### src/rtl/bus_xfer_arbiter.sv
// Host-bus controller for NUM_CH accelerator FIFO ports: round-robin get path
// onto a registered valid/ready output, combinational routed put path.
module bus_xfer_arbiter #(
  parameter int unsigned DATA_W = 32,
  parameter int unsigned NUM_CH = 3,
  parameter int unsigned CH_W   = 2
) (
  input  logic                     clk_i,
  input  logic                     rst_i,
  input  logic [NUM_CH-1:0]        ch_get_req_i,
  input  logic [NUM_CH-1:0]        ch_empty_i,
  input  logic [NUM_CH*DATA_W-1:0] ch_rdata_i,
  output logic [NUM_CH-1:0]        ch_pop_o,
  input  logic [NUM_CH-1:0]        ch_full_i,
  output logic [NUM_CH-1:0]        ch_push_o,
  output logic [DATA_W-1:0]        ch_wdata_o,
  output logic                     bus_out_valid_o,
  input  logic                     bus_out_ready_i,
  output logic [DATA_W-1:0]        bus_out_data_o,
  output logic [CH_W-1:0]          bus_out_ch_o,
  input  logic                     bus_in_valid_i,
  input  logic [CH_W-1:0]          bus_in_ch_i,
  input  logic [DATA_W-1:0]        bus_in_data_i,
  output logic                     bus_in_ready_o,
  output logic                     bad_ch_err_o
);

  typedef enum logic {IDLE, HOLD} state_t;

  state_t              state_q, state_d;
  logic [CH_W-1:0]     rr_ptr_q, rr_ptr_d;
  logic [DATA_W-1:0]   data_q, data_d;
  logic [CH_W-1:0]     ch_q, ch_d;
  logic                valid_q, valid_d;
  logic                bad_q, bad_d;

  logic [NUM_CH-1:0]   elig;
  logic [NUM_CH-1:0]   pop_c;
  logic [CH_W-1:0]     win;
  logic [DATA_W-1:0]   win_data;
  logic                ch_ok;
  logic                full_sel;

  assign elig = ch_get_req_i & ~ch_empty_i;

  // Rotating-priority search: lowest eligible index at or above rr_ptr, else lowest overall.
  always_comb begin
    logic [CH_W-1:0] win_lo, win_hi;
    logic            any_hi;
    int              rr_int;
    win_lo   = '0;
    win_hi   = '0;
    any_hi   = 1'b0;
    rr_int   = 32'(rr_ptr_q);
    for (int i = int'(NUM_CH) - 1; i >= 0; i--) begin
      if (elig[i]) begin
        win_lo = CH_W'(i);
        if (i >= rr_int) begin
          win_hi = CH_W'(i);
          any_hi = 1'b1;
        end
      end
    end
    win      = any_hi ? win_hi : win_lo;
    win_data = '0;
    for (int i = 0; i < int'(NUM_CH); i++) begin
      if (CH_W'(i) == win) win_data = ch_rdata_i[i*DATA_W +: DATA_W];
    end
  end

  always_ff @(posedge clk_i or posedge rst_i) begin
    if (rst_i) begin
      state_q  <= IDLE;
      rr_ptr_q <= '0;
      data_q   <= '0;
      ch_q     <= '0;
      valid_q  <= 1'b0;
      bad_q    <= 1'b0;
    end else begin
      state_q  <= state_d;
      rr_ptr_q <= rr_ptr_d;
      data_q   <= data_d;
      ch_q     <= ch_d;
      valid_q  <= valid_d;
      bad_q    <= bad_d;
    end
  end

  always_comb begin
    state_d  = state_q;
    rr_ptr_d = rr_ptr_q;
    data_d   = data_q;
    ch_d     = ch_q;
    valid_d  = valid_q;
    pop_c    = '0;
    bad_d    = bad_q | (bus_in_valid_i & ~ch_ok);
    unique case (state_q)
      IDLE: begin
        if (|elig) begin
          data_d   = win_data;
          ch_d     = win;
          valid_d  = 1'b1;
          state_d  = HOLD;
          rr_ptr_d = (32'(win) == NUM_CH - 1) ? '0 : win + CH_W'(1);
          for (int i = 0; i < int'(NUM_CH); i++) pop_c[i] = (CH_W'(i) == win);
        end
      end
      HOLD: begin
        if (bus_out_ready_i) begin
          valid_d = 1'b0;
          state_d = IDLE;
        end
      end
      default: state_d = IDLE;
    endcase
  end

  // Pop advances the FIFO on the same edge that captures its head; suppressed while in reset.
  assign ch_pop_o        = rst_i ? '0 : pop_c;
  assign bus_out_valid_o = valid_q;
  assign bus_out_data_o  = data_q;
  assign bus_out_ch_o    = ch_q;
  assign bad_ch_err_o    = bad_q;

  // Put path: full flag looked up only for in-range indices.
  always_comb begin
    ch_ok    = (32'(bus_in_ch_i) < NUM_CH);
    full_sel = 1'b0;
    for (int i = 0; i < int'(NUM_CH); i++) begin
      if (CH_W'(i) == bus_in_ch_i) full_sel = ch_full_i[i];
    end
    bus_in_ready_o = ch_ok & ~full_sel;
    for (int i = 0; i < int'(NUM_CH); i++) begin
      ch_push_o[i] = bus_in_valid_i & bus_in_ready_o & (CH_W'(i) == bus_in_ch_i);
    end
  end

  assign ch_wdata_o = bus_in_data_i;

endmodule

### config.mk
export PLATFORM = asap7
export DESIGN_NAME = bus_xfer_arbiter
export DESIGN_NICKNAME = d
export VERILOG_FILES = /design/src/rtl/bus_xfer_arbiter.sv
export SDC_FILE = /design/constraint.sdc
export NUM_CORES = 1
export LEC_CHECK = 0
export BUFFER_PORTS_ARGS = -buffer_cell BUFx2_ASAP7_75t_R
export CORE_MARGIN = 1.5
export CORE_UTILIZATION = 35
export CORNER = BC
export DETAILED_ROUTE_END_ITERATION = 8
export HOLD_SLACK_MARGIN = 3.0
export MAX_ROUTING_LAYER = M5
export PLACE_DENSITY = 0.68
export RECOVER_POWER = 25
export SYNTH_ARGS = -nofsm -noshare
export SYNTH_HDL_FRONTEND = slang
export SYNTH_SLANG_ARGS = --single-unit
### constraint.sdc
# times in ps, capacitances in fF
create_clock -name clk_i -period 375 [get_ports clk_i]
set_clock_uncertainty 20 [all_clocks]
set_input_delay 75 -clock clk_i [delete_from_list [all_inputs] [get_ports clk_i]]
set_output_delay 75 -clock clk_i [all_outputs]
set_load 1 [all_outputs]
* After elaboration in Yosys (flattened, before gate mapping)
Cells that the tools add are included.
** Storage, ports and cells
- Flip-flop bits (word level) :: 39
- Input port bits :: 143
- Output and inout bits :: 75
- Word-level logic and storage cells :: 67
** Cells by class
- Add/subtract/negate cells :: 1
- Order comparisons :: 4
- Eq/ne operators :: 7
- Mux-type cells :: 32
- Bitwise logic cells :: 12
- Reductions and logical operators :: 5
** Operator list (number)
- $mux W32 :: 3
- $mux W2 :: 11
- $mux W1 :: 13
- $mux W3 :: 3
- $and A1 B1 Y1 :: 6
- $eq A1 B2 Y1 const A :: 2
- $eq A2 B2 Y1 const A :: 2
- $ge A1 B2 Y1 const A :: 2
- $logic_not A2 Y1 :: 2
- $ne A2 B2 Y1 const B :: 2
- $pmux W1 S2 :: 2
- $reduce_and A2 Y1 :: 2
- $and A3 B3 Y3 :: 1
- $not A1 Y1 :: 3
- $not A3 Y3 :: 1
- $reduce_or A3 Y1 :: 1
- $add A2 B1 Y2 const B :: 1
- $eq A2 B2 Y1 const B :: 1
- $ge A2 B2 Y1 const A :: 1
- $lt A2 B2 Y1 const B :: 1
- $or A1 B1 Y1 :: 1

* Logic depth before layout (Yosys ltp)
Gate-level depths: netlist (run 1).
- Word-level depth :: 12
- Depth in mapped cells :: 7
- Mapped depth without buffers :: 5

* Worst setup path before layout (run 1)
No wires, ideal clock.
- Kind :: input port to output port
- Start :: input port rst_i
- End :: output port ch_pop_o[1]
- Arrival :: 205.5 ps
- Required time :: 280.0 ps
- Path slack :: 74.5 ps
- Cell stages on the path :: 3
- Buffers on the path :: 0
- Path through :: INVx1 NAND2x1 NOR2x1
** Between the ends
- Longest elaborated chain between the ends :: 1
** RTL lines
- from (decl) :: RTL line 9 : input logic rst_i,
- $mux W3 :: RTL line 119 : assign ch_pop_o = rst_i ? '0 : pop_c;
- to (decl) :: RTL line 13 : output logic [NUM_CH-1:0] ch_pop_o,
No other way between the ends.

==> impl_metrics.ini, run 1 <==
[clock_tree]
cts_setup_buffers = 0
htree_num_levels = 2
cts.sink_count = 38
cts.clk_slew.worst_paths_ps = 28
cts_made_buffers = 5
clockRootBuffer = BUFx2
cts_hold_buf = 0
cts_resized = 0
cts_tree = built
cts_max_path_buffers = 2
clkLatencyLatePin_ps = 40

[detailed_routing]
drt-total-wl_mm = 1.07
routedWlPerCell_um = 2.07
first_pass_iters = 2
drcViolationCount = 0
drtIter0Drc = 50
vias = 3258
viasPerCell = 6.31
ant_nets = 0

[floorplan]
core-area_sq_um = 107
row_count = 38
die_x_um = 13.5
die_area_sq_um = 181
dieHeight_um = 13.5
ios = 218
initial_utilization = 0.358

[setup_path]
worstPathRequired_ps = 280
worstPathMaxFanout = 15
cp_num_buf_inv = 1
crit_family = simple AND/OR/NAND/NOR gates
endpoint_kind = primary output
path_class = register to primary output
critical_path.max_stage_delay_ps = 60
worst_setup_path_start_kind = register
critPathArrivalTime_ps = 245
cp_cell_sequence = OR4x1, NAND3x2, AND4x1, BUFx2
regToRegSetupSlack_ps = 100
cp_slowest_cell = DFFASRHQNx1

[logic_synthesis]
yosys.area.top_type = DFFASRHQNx1
ys_seq_elements = 38
avgSynthCellArea_sq_um = 0.133
synthArstFlopShare = 1.00
yosys_most_used_dff = DFFASRHQNx1
synth.distinct_cells = 30
synthCells = 288
synth_top_area_frac = 0.376
netlist_area_sq_um = 38.3
synth_most_common_cell = INVx1
ys_seq_area_frac = 0.376
yosysWarnings = 1
synthTopCellsByArea = DFFASRHQNx1 38%, OA22x2 18%, BUFx2 8.0%
ys_top_cells_by_count = 47 x INVx1, 46 x OA22x2, 42 x BUFx2

[placement]
io_buffers = 153
gp_congestion = 0.564
dpl.hpwl_um = 848
placed_area_sq_um = 49.6
place_inst = 508

[sta]
setup_viol = 0
fin_crit_ps = 340
rsz0062_at_grt = false
holdWs_ps = 24.0
post-route-period-util = 0.906
drv_slew = 0
max-slew-margin-rel = 0.612
finalHoldViolations = 0
max_clock_freq_ghz = 2.94
final.setup.tns_ps = 0
tightest_slew_ps = 124

[pwr]
irDropWorstVdd_mv = 3.55
p_leak_nw = 24.7
pwr_density_cell_nw_per_um2 = 12900

[status]
status = finished clean

[layout]
nets = 582
fin_area_sq_um = 50.5
drive_above_1_share = 0.591
fin_cells = 516
diodes = 0
syn_to_final_growth_pct = 31.9
fin_util = 0.472

[job]
drv_cap = 0

[global_route]
grt_start_max_net_pins = 39
grt_pass1_vias = 3342
grt_usage = 0.0912
grt_pass1_wl_mm = 1.65
grt-ovfl-total = 0

[worst_hold_path]
hold_path.class = register to register
==> cell usage in the layout (no fill, tap or decap) <==
cell type,synthesis,final
AO22x1,1,1
AND4x1,12,12
NOR2x1,4,4
OAI21x1,1,1
DFFASRHQNx1,38,38
INVx2,1,1
AND2x4,1,1
OR3x1,10,10
OA211x2,10,10
INVx4,1,1
AO222x2,1,1
BUFx2,42,159
NAND2x1,2,2
BUFx12,0,2
INVx1,47,47
INVx3,0,1
TIEHIx1,1,38
AND2x2,3,3
AOI21x1,1,1
AOI211x1,1,1
OA22x2,46,46
AO211x2,2,2
AND3x1,2,2
BUFx3,3,3
NAND3x2,1,1
OR4x1,2,2
OR2x2,1,1
NAND2x2,2,2
AO21x1,21,21
OA21x2,26,26
==> sequential cells by signal (all words and copies together) (netlist names) <==
register	count
bus_out_valid_o	1
state_q	1
bad_ch_err_o	1
bus_out_ch_o	2
rr_ptr_q	1
bus_out_data_o	32
==> worst reg2reg max path, stage by stage, from the launching register on <==
cell and delay [ps]:
DFFASRHQNx1 60, OR4x1 56, NAND3x2 44, BUFx3 36, OA22x2 30, OA21x2 15
==> cell families after synthesis <==
family                 Yosys count  share of synthesized area
flip-flops                      38                      0.376
AND/OR/NAND/NOR                 40                      0.107
buffers and inverters           99                      0.163
AO/OA/AOI/OAI                  110                      0.354
other                            1                    0.00114
==> power breakdown <==
group / internal (mW) / switching (mW) / leakage, nW / total, mW
combinational: 0.174 / 0.128 / 19.3 / 0.302
sequential: 0.219 / 0.0199 / 4.68 / 0.239
clock: 0.0555 / 0.0523 / 0.723 / 0.108
total: 0.448 / 0.201 / 24.7 / 0.649
==> area by class of cell <==
type / instances / area [sq um]
fill: 555 / 56.4
inverter: 49 / 2.20
clock buffer: 7 / 0.831
tap: 76 / 2.22
timing repair buffer: 157 / 11.5
sequential: 38 / 14.4
clock inverter: 1 / 0.0729
multi-input combinational: 150 / 17.6
tie: 38 / 1.66
==> routing by layer <==
| layer | routed length, um | GRT usage | vias up | share of wire |
|---|---|---|---|---|
| M7 | 0 | - | - | 0 |
| M6 | 0 | - | 0 | 0 |
| M5 | 118 | 0.0454 | 0 | 0.11 |
| M4 | 109 | 0.0286 | 144 | 0.10 |
| M3 | 441 | 0.126 | 235 | 0.41 |
| M2 | 399 | 0.147 | 1638 | 0.37 |
| M1 | - | - | 1241 | - |
==> path summary, 6_finish.rpt <==
path	from	endpoint	cells after the start
hold / removal	rr_ptr_q[0]	rr_ptr_q[0]	1
setup reg to reg	bus_out_ch_o[0]	bus_out_data_o[18]	5
max in group asynchronous	rst_i	bus_out_data_o[27]	3
min in group asynchronous	rst_i	bus_out_data_o[3]	3
setup / recovery	bus_out_ch_o[0]	ch_pop_o[0]	4
hold reg to reg	rr_ptr_q[0]	rr_ptr_q[0]	1
==> through the flow <==
| stage | total power, mW | setup WS [ps] |
|---|---|---|
| 2_1_floorplan | 0.462 | 74.5 |
| 4_1_cts | 0.656 | 36.1 |
| 6_report | 0.649 | 35.1 |
| 3_3_place_gp | 0.547 | 48.7 |
| 5_1_grt | 0.677 | 25.0 |
| 3_5_place_dp | 0.549 | 46.6 |
(Power assumes the default switching activity.)
==> run 2, diff against run 1 <==
--- a/config.mk
+++ b/config.mk
@@ -5,14 +5,14 @@
 export SDC_FILE = /design/constraint.sdc
 export NUM_CORES = 1
 export LEC_CHECK = 0
-export BUFFER_PORTS_ARGS = -buffer_cell BUFx2_ASAP7_75t_R
 export CORE_MARGIN = 1.5
-export CORE_UTILIZATION = 35
+export CORE_UTILIZATION = 50
 export CORNER = BC
 export DETAILED_ROUTE_END_ITERATION = 8
+export DONT_BUFFER_PORTS = 1
 export HOLD_SLACK_MARGIN = 3.0
 export MAX_ROUTING_LAYER = M5
-export PLACE_DENSITY = 0.68
+export PLACE_DENSITY = 0.66
 export RECOVER_POWER = 25
 export SYNTH_ARGS = -nofsm -noshare
 export SYNTH_HDL_FRONTEND = slang
==> run 2 against run 1 <==
Against the previous run:
- via count decreased by 19%
- clock-buffer cell count shrank 2
- non-clock buffer count is 154 lower
- largest cell class unchanged
- largest power group is now sequential cells
==> impl_metrics.ini, run 2 (synthesis gave the netlist of run 1 again) <==
[sta]
holdWs_ps = 4.73
setup_viol = 0
fin_crit_ps = 334
post-route-period-util = 0.890
fin_ws_ps = 41.4
rsz0062_at_grt = false
final.setup.tns_ps = 0
tightest_slew_ps = 118
finalHoldViolations = 0
max-slew-margin-rel = 0.632
max_clock_freq_ghz = 3.00
drv_slew = 0

[setup_path]
worstPathRequired_ps = 280
regToRegStartpoint = rr_ptr_q[0]
endpoint_kind = primary output
path_class = register to primary output
critPathArrivalTime_ps = 239
worst_setup_path_start_kind = register
worstPathMaxFanout = 18
startpoint = bus_out_ch_o[0]

[detailed_routing]
vias = 2637
ant_nets = 0
first_pass_iters = 3
drt-total-wl_um = 955
viasPerCell = 7.58
drcViolationCount = 0
routedWlPerCell_um = 2.74
drtIter0Drc = 50

[clock_tree]
cts_resized = 0
clockRootBuffer = BUFx2
cts.clk_slew.worst_paths_ps = 29
clkLatencyLatePin_ps = 40
cts_made_buffers = 5
cts_tree = built
cts_setup_buffers = 0
cts_hold_buf = 0
cts.sink_count = 38
htree_num_levels = 2
cts_max_path_buffers = 2

[floorplan]
initial_utilization = 0.526
dieHeight_um = 11.8
ios = 218
core-area_sq_um = 72.8
row_count = 31
die_area_sq_um = 138
die_x_um = 11.8

[pwr]
irDropWorstVdd_mv = 2.72
power.share.combinational = 0.413
power.switching_mw = 0.184
pwr_density_cell_nw_per_um2 = 14000
power_frac_seq = 0.441
finalPower_mw = 0.540
clkPwrFrac = 0.146
intPower_mw = 0.357
p_sw_frac = 0.340
p_leak_nw = 17.1

[global_route]
grt_start_max_net_pins = 35
grt_usage = 0.106
grt_pass1_wl_mm = 1.40
grt-ovfl-total = 0
grt_pass1_vias = 2601

[placement]
io_buffers = 0
placed_area_sq_um = 38.0
gp_congestion = 0.608
dpl.hpwl_um = 744
dp_slack_ps = 70.9
place_inst = 340

[layout]
fin_util = 0.530
drive_above_1_share = 0.371
largest_reg_flops = 32
nets = 428
layout_common_cells = 47 x INVx1, 46 x OA22x2, 38 x DFFASRHQNx1, 38 x TIEHIx1, 26 x OA21x2
final_common_cell = INVx1
diodes = 0
syn_to_final_growth_pct = 0.684
fin_cells = 348
fin_area_sq_um = 38.6

[job]
drv_cap = 0

[worst_hold_path]
hold_path.class = input pin to asynchronous set/reset pin

[status]
status = finished clean
## run 2: changes by cell type in the layout (fill, tap and decap cells not counted)
cell and change:
BUFx2 -153, BUFx12 -2, INVx4 +2, BUFx3 -1
## run 2: power by group through the flow
stage	combinational, mW	clock [mW]	sequential [mW]
after global placement	0.224	0	0.243
after floorplan	0.221	0	0.241
final	0.223	0.0787	0.238
after detailed placement	0.225	0	0.244
after CTS	0.226	0.0811	0.239
after global routing	0.236	0.0857	0.241
## run 2: worst paths after layout
kind | to | slack [ps] | cells past startpoint
min in group clk_i | state_q | 15 | 2
max in group asynchronous | bus_out_data_o[27] | 248 | 2
max reg2reg | bus_out_data_o[19] | 90 | 6
min | bus_out_data_o[4] | 5 | 1
max | ch_pop_o[0] | 41 | 3
min reg2reg | rr_ptr_q[0] | 24 | 1
## run 2: critical path: stages (launching register included)
cell,delay (ps)
DFFASRHQNx1,60
OR4x1,55
NAND3x2,45
AND4x1,32
## run 2: per-layer routing
metal | wire (um) | vias up | part of all wire | global-route usage
M6 | 0 | 0 | 0 | -
M4 | 142 | 132 | 0.15 | 0.0584
M7 | 0 | - | 0 | -
M5 | 136 | 0 | 0.14 | 0.0638
M3 | 349 | 250 | 0.37 | 0.129
M2 | 326 | 1323 | 0.34 | 0.160
M1 | - | 932 | - | -
## run 2: cell type report
cell class / count / area [sq um]
Clock buffer: 5 / 0.365
Timing Repair Buffer: 3 / 0.248
Tap cell: 62 / 1.81
Inverter: 49 / 2.20
Tie cell: 38 / 1.66
Fill cell: 439 / 34.2
Multi-Input combinational cell: 150 / 17.6
Clock inverter: 3 / 0.248
Sequential cell: 38 / 14.4
==> run 3, diff against run 2 <==
--- a/config.mk
+++ b/config.mk
@@ -5,14 +5,18 @@
 export SDC_FILE = /design/constraint.sdc
 export NUM_CORES = 1
 export LEC_CHECK = 0
+export ABC_AREA = 1
+export CAP_MARGIN = 20
+export CELL_PAD_IN_SITES_DETAIL_PLACEMENT = 1
+export CELL_PAD_IN_SITES_GLOBAL_PLACEMENT = 1
 export CORE_MARGIN = 1.5
-export CORE_UTILIZATION = 50
+export CORE_UTILIZATION = 49
 export CORNER = BC
 export DETAILED_ROUTE_END_ITERATION = 8
 export DONT_BUFFER_PORTS = 1
 export HOLD_SLACK_MARGIN = 3.0
 export MAX_ROUTING_LAYER = M5
-export PLACE_DENSITY = 0.66
+export PLACE_DENSITY = 0.86
 export RECOVER_POWER = 25
 export SYNTH_ARGS = -nofsm -noshare
 export SYNTH_HDL_FRONTEND = slang
==> run 3 against run 2 <==
Against the previous run:
- cell area rose by 24%
- combinational power is 55% higher
- clock-buffer cell count increased by 3
- global-route usage up 0.49 points
- hold slack gained 2.3 ps
- critical path depth up 3
- clock power is 31% higher
- flip-flop and latch count stayed put
- critical endpoint unchanged
- non-clock buffer count is 4 higher
- critical path type unchanged
- die area is 19% higher
- maximum frequency fell by 4.5%
==> impl_metrics.ini, run 3 <==
[sta]
final.setup.tns_ps = 0
fin_crit_ps = 349
finalHoldViolations = 0
drv_slew = 0
post-route-period-util = 0.932
max_clock_freq_ghz = 2.86
tightest_slew_ps = 111
setup_viol = 0
max-slew-margin-rel = 0.654
rsz0062_at_grt = false

[global_route]
grt-ovfl-total = 0
grt_pass1_wl_mm = 1.77
grt_usage = 0.111
grt_pass1_vias = 3404
grt_start_max_net_pins = 23

[setup_path]
path_class = register to primary output
critPathArrivalTime_ps = 254
worstPathMaxFanout = 11
cp_num_buf_inv = 2
cp_slowest_cell = DFFASRHQNx1
crit_family = simple AND/OR/NAND/NOR gates
reg2reg_depth = 7
r2r_end = bus_out_data_o[8]
worst_setup_path_start_kind = register
regToRegStartpoint = bus_out_ch_o[0]
cpMostUsedCell = INVx1
critical_path.max_stage_delay_ps = 63
regToRegSetupSlack_ps = 67
endpoint_kind = primary output
worstPathRequired_ps = 280
cp_cell_sequence = NOR2x1, INVx1, AOI21x1, INVx1, NAND2x2, AND4x2

[logic_synthesis]
synth_top_area_frac = 0.303
synthCells = 418
ys_seq_elements = 38
ys_top_cells_by_count = 82 x INVx1, 62 x NAND2x1, 53 x OAI21x1
yosys_most_used_dff = DFFASRHQNx1
avgSynthCellArea_sq_um = 0.114
yosysWarnings = 1
synth.distinct_cells = 27
synthTopCellsByArea = DFFASRHQNx1 30%, OAI21x1 13%, NAND2x1 11%
yosys.area.top_type = DFFASRHQNx1
ys_seq_area_frac = 0.303
synthArstFlopShare = 1.00
netlist_area_sq_um = 47.5
synth_most_common_cell = INVx1

[clock_tree]
cts.clk_slew.worst_paths_ps = 26
cts.sink_count = 38
cts_hold_buf = 0
clockRootBuffer = BUFx2
htree_num_levels = 2
cts_resized = 0
cts_setup_buffers = 0
cts_made_buffers = 5
cts_tree = built
clkLatencyLatePin_ps = 39
cts_max_path_buffers = 2

[floorplan]
die_area_sq_um = 165
initial_utilization = 0.497
row_count = 36
core-area_sq_um = 95.5
die_x_um = 12.8
ios = 218
dieHeight_um = 12.8

[placement]
dpl.hpwl_um = 969
io_buffers = 0
placed_area_sq_um = 47.2
gp_congestion = 0.575

[layout]
nets = 560
syn_to_final_growth_pct = 1.08
final_common_cell = INVx1
diodes = 0
largest_reg_flops = 32
fin_area_sq_um = 48.0
drive_above_1_share = 0.108
layout_common_cells = 82 x INVx1, 62 x NAND2x1, 53 x OAI21x1

[pwr]
irDropWorstVdd_mv = 3.21
p_leak_nw = 22.4
pwr_density_cell_nw_per_um2 = 14700

[detailed_routing]
m3RoutedLength_um = 504
m2Wirelength_um = 365
ant_nets = 0
drt-total-wl_mm = 1.19
routedWlPerCell_um = 2.42
m4WireLength_um = 153
first_pass_iters = 4
drcViolationCount = 0
viasPerCell = 6.71
vias = 3288
drtIter0Drc = 41

[status]
status = finished clean

[worst_hold_path]
hold_depth = 1
min_from = bus_out_ready_i
hold_end = state_q
hold_path.class = input pin to register

[job]
drv_cap = 0
## run 3: cell types whose count changed after synthesis, moves of 10 or more
cell	delta
OA21x2	-25
OA22x2	-46
OA211x2	-10
INVx1	+35
AND3x1	+13
NAND2x1	+60
OAI21x1	+52
AO21x1	-18
AND4x1	-12
NOR2x1	+36
AOI21x1	+26
OR2x2	+13
## run 3: final cells by class
cell class                      count  area (sq um)
Tap cell                           72          2.10
Sequential cell                    38          14.4
Tie cell                           38          1.66
Clock buffer                        8         0.846
Fill cell                         718          47.5
Multi-Input combinational cell    241          24.5
Inverter                           86          3.82
Timing Repair Buffer                7         0.700
## run 3: how the worst max path moves through the flow
stage | startpoint | to | slack (ps) | cells past startpoint
final | bus_out_ch_o[0] | ch_pop_o[0] | 26 | 6
after global routing | bus_out_ch_o[0] | ch_pop_o[0] | 14 | 6
after CTS | bus_out_ch_o[0] | ch_pop_o[0] | 24 | 6
after detailed placement | ch_get_req_i[1] | ch_pop_o[0] | 47 | 6
after global placement | ch_get_req_i[1] | ch_pop_o[0] | 50 | 6
after floorplan | ch_empty_i[0] | ch_pop_o[0] | 76 | 8
## run 3: metrics by stage
stage	worst slack [ps]	hold WS, ps	instances	total power [mW]	utilization
global route	14.5	4.23	490	0.736	0.502
detailed placement	47.1	18.5	482	0.612	0.494
global placement	50.2	18.1	482	0.605	0.494
CTS	24.1	5.63	490	0.714	0.503
floorplan	75.8	17.0	455	0.597	-
finish	25.7	7.02	490	0.705	0.502
## run 3: logic make-up (layout without fill, tap and decap cells)
family / Yosys count / after routing / share of synthesized area
DFF: 38 / 38 / 0.303
AOI/OAI and AO/OA: 86 / 86 / 0.210
buffers and inverters: 138 / 101 / 0.181
other: 1 / 38 / 0.000921
and+or+nand+nor: 155 / 155 / 0.305
## run 3: power breakdown
group / switching [mW] / internal (mW)
combinational: 0.235 / 0.110
sequential: 0.0241 / 0.233
clock: 0.0515 / 0.0514
## run 3: metal layers
layer  vias up  global-route usage  share of wire
M2        1650               0.161           0.31
M6           0                   -              0
M4         168              0.0416           0.13
M7           -                   -              0
M5           0              0.0631           0.14
M3         270               0.158           0.43
M1        1200                   -              -
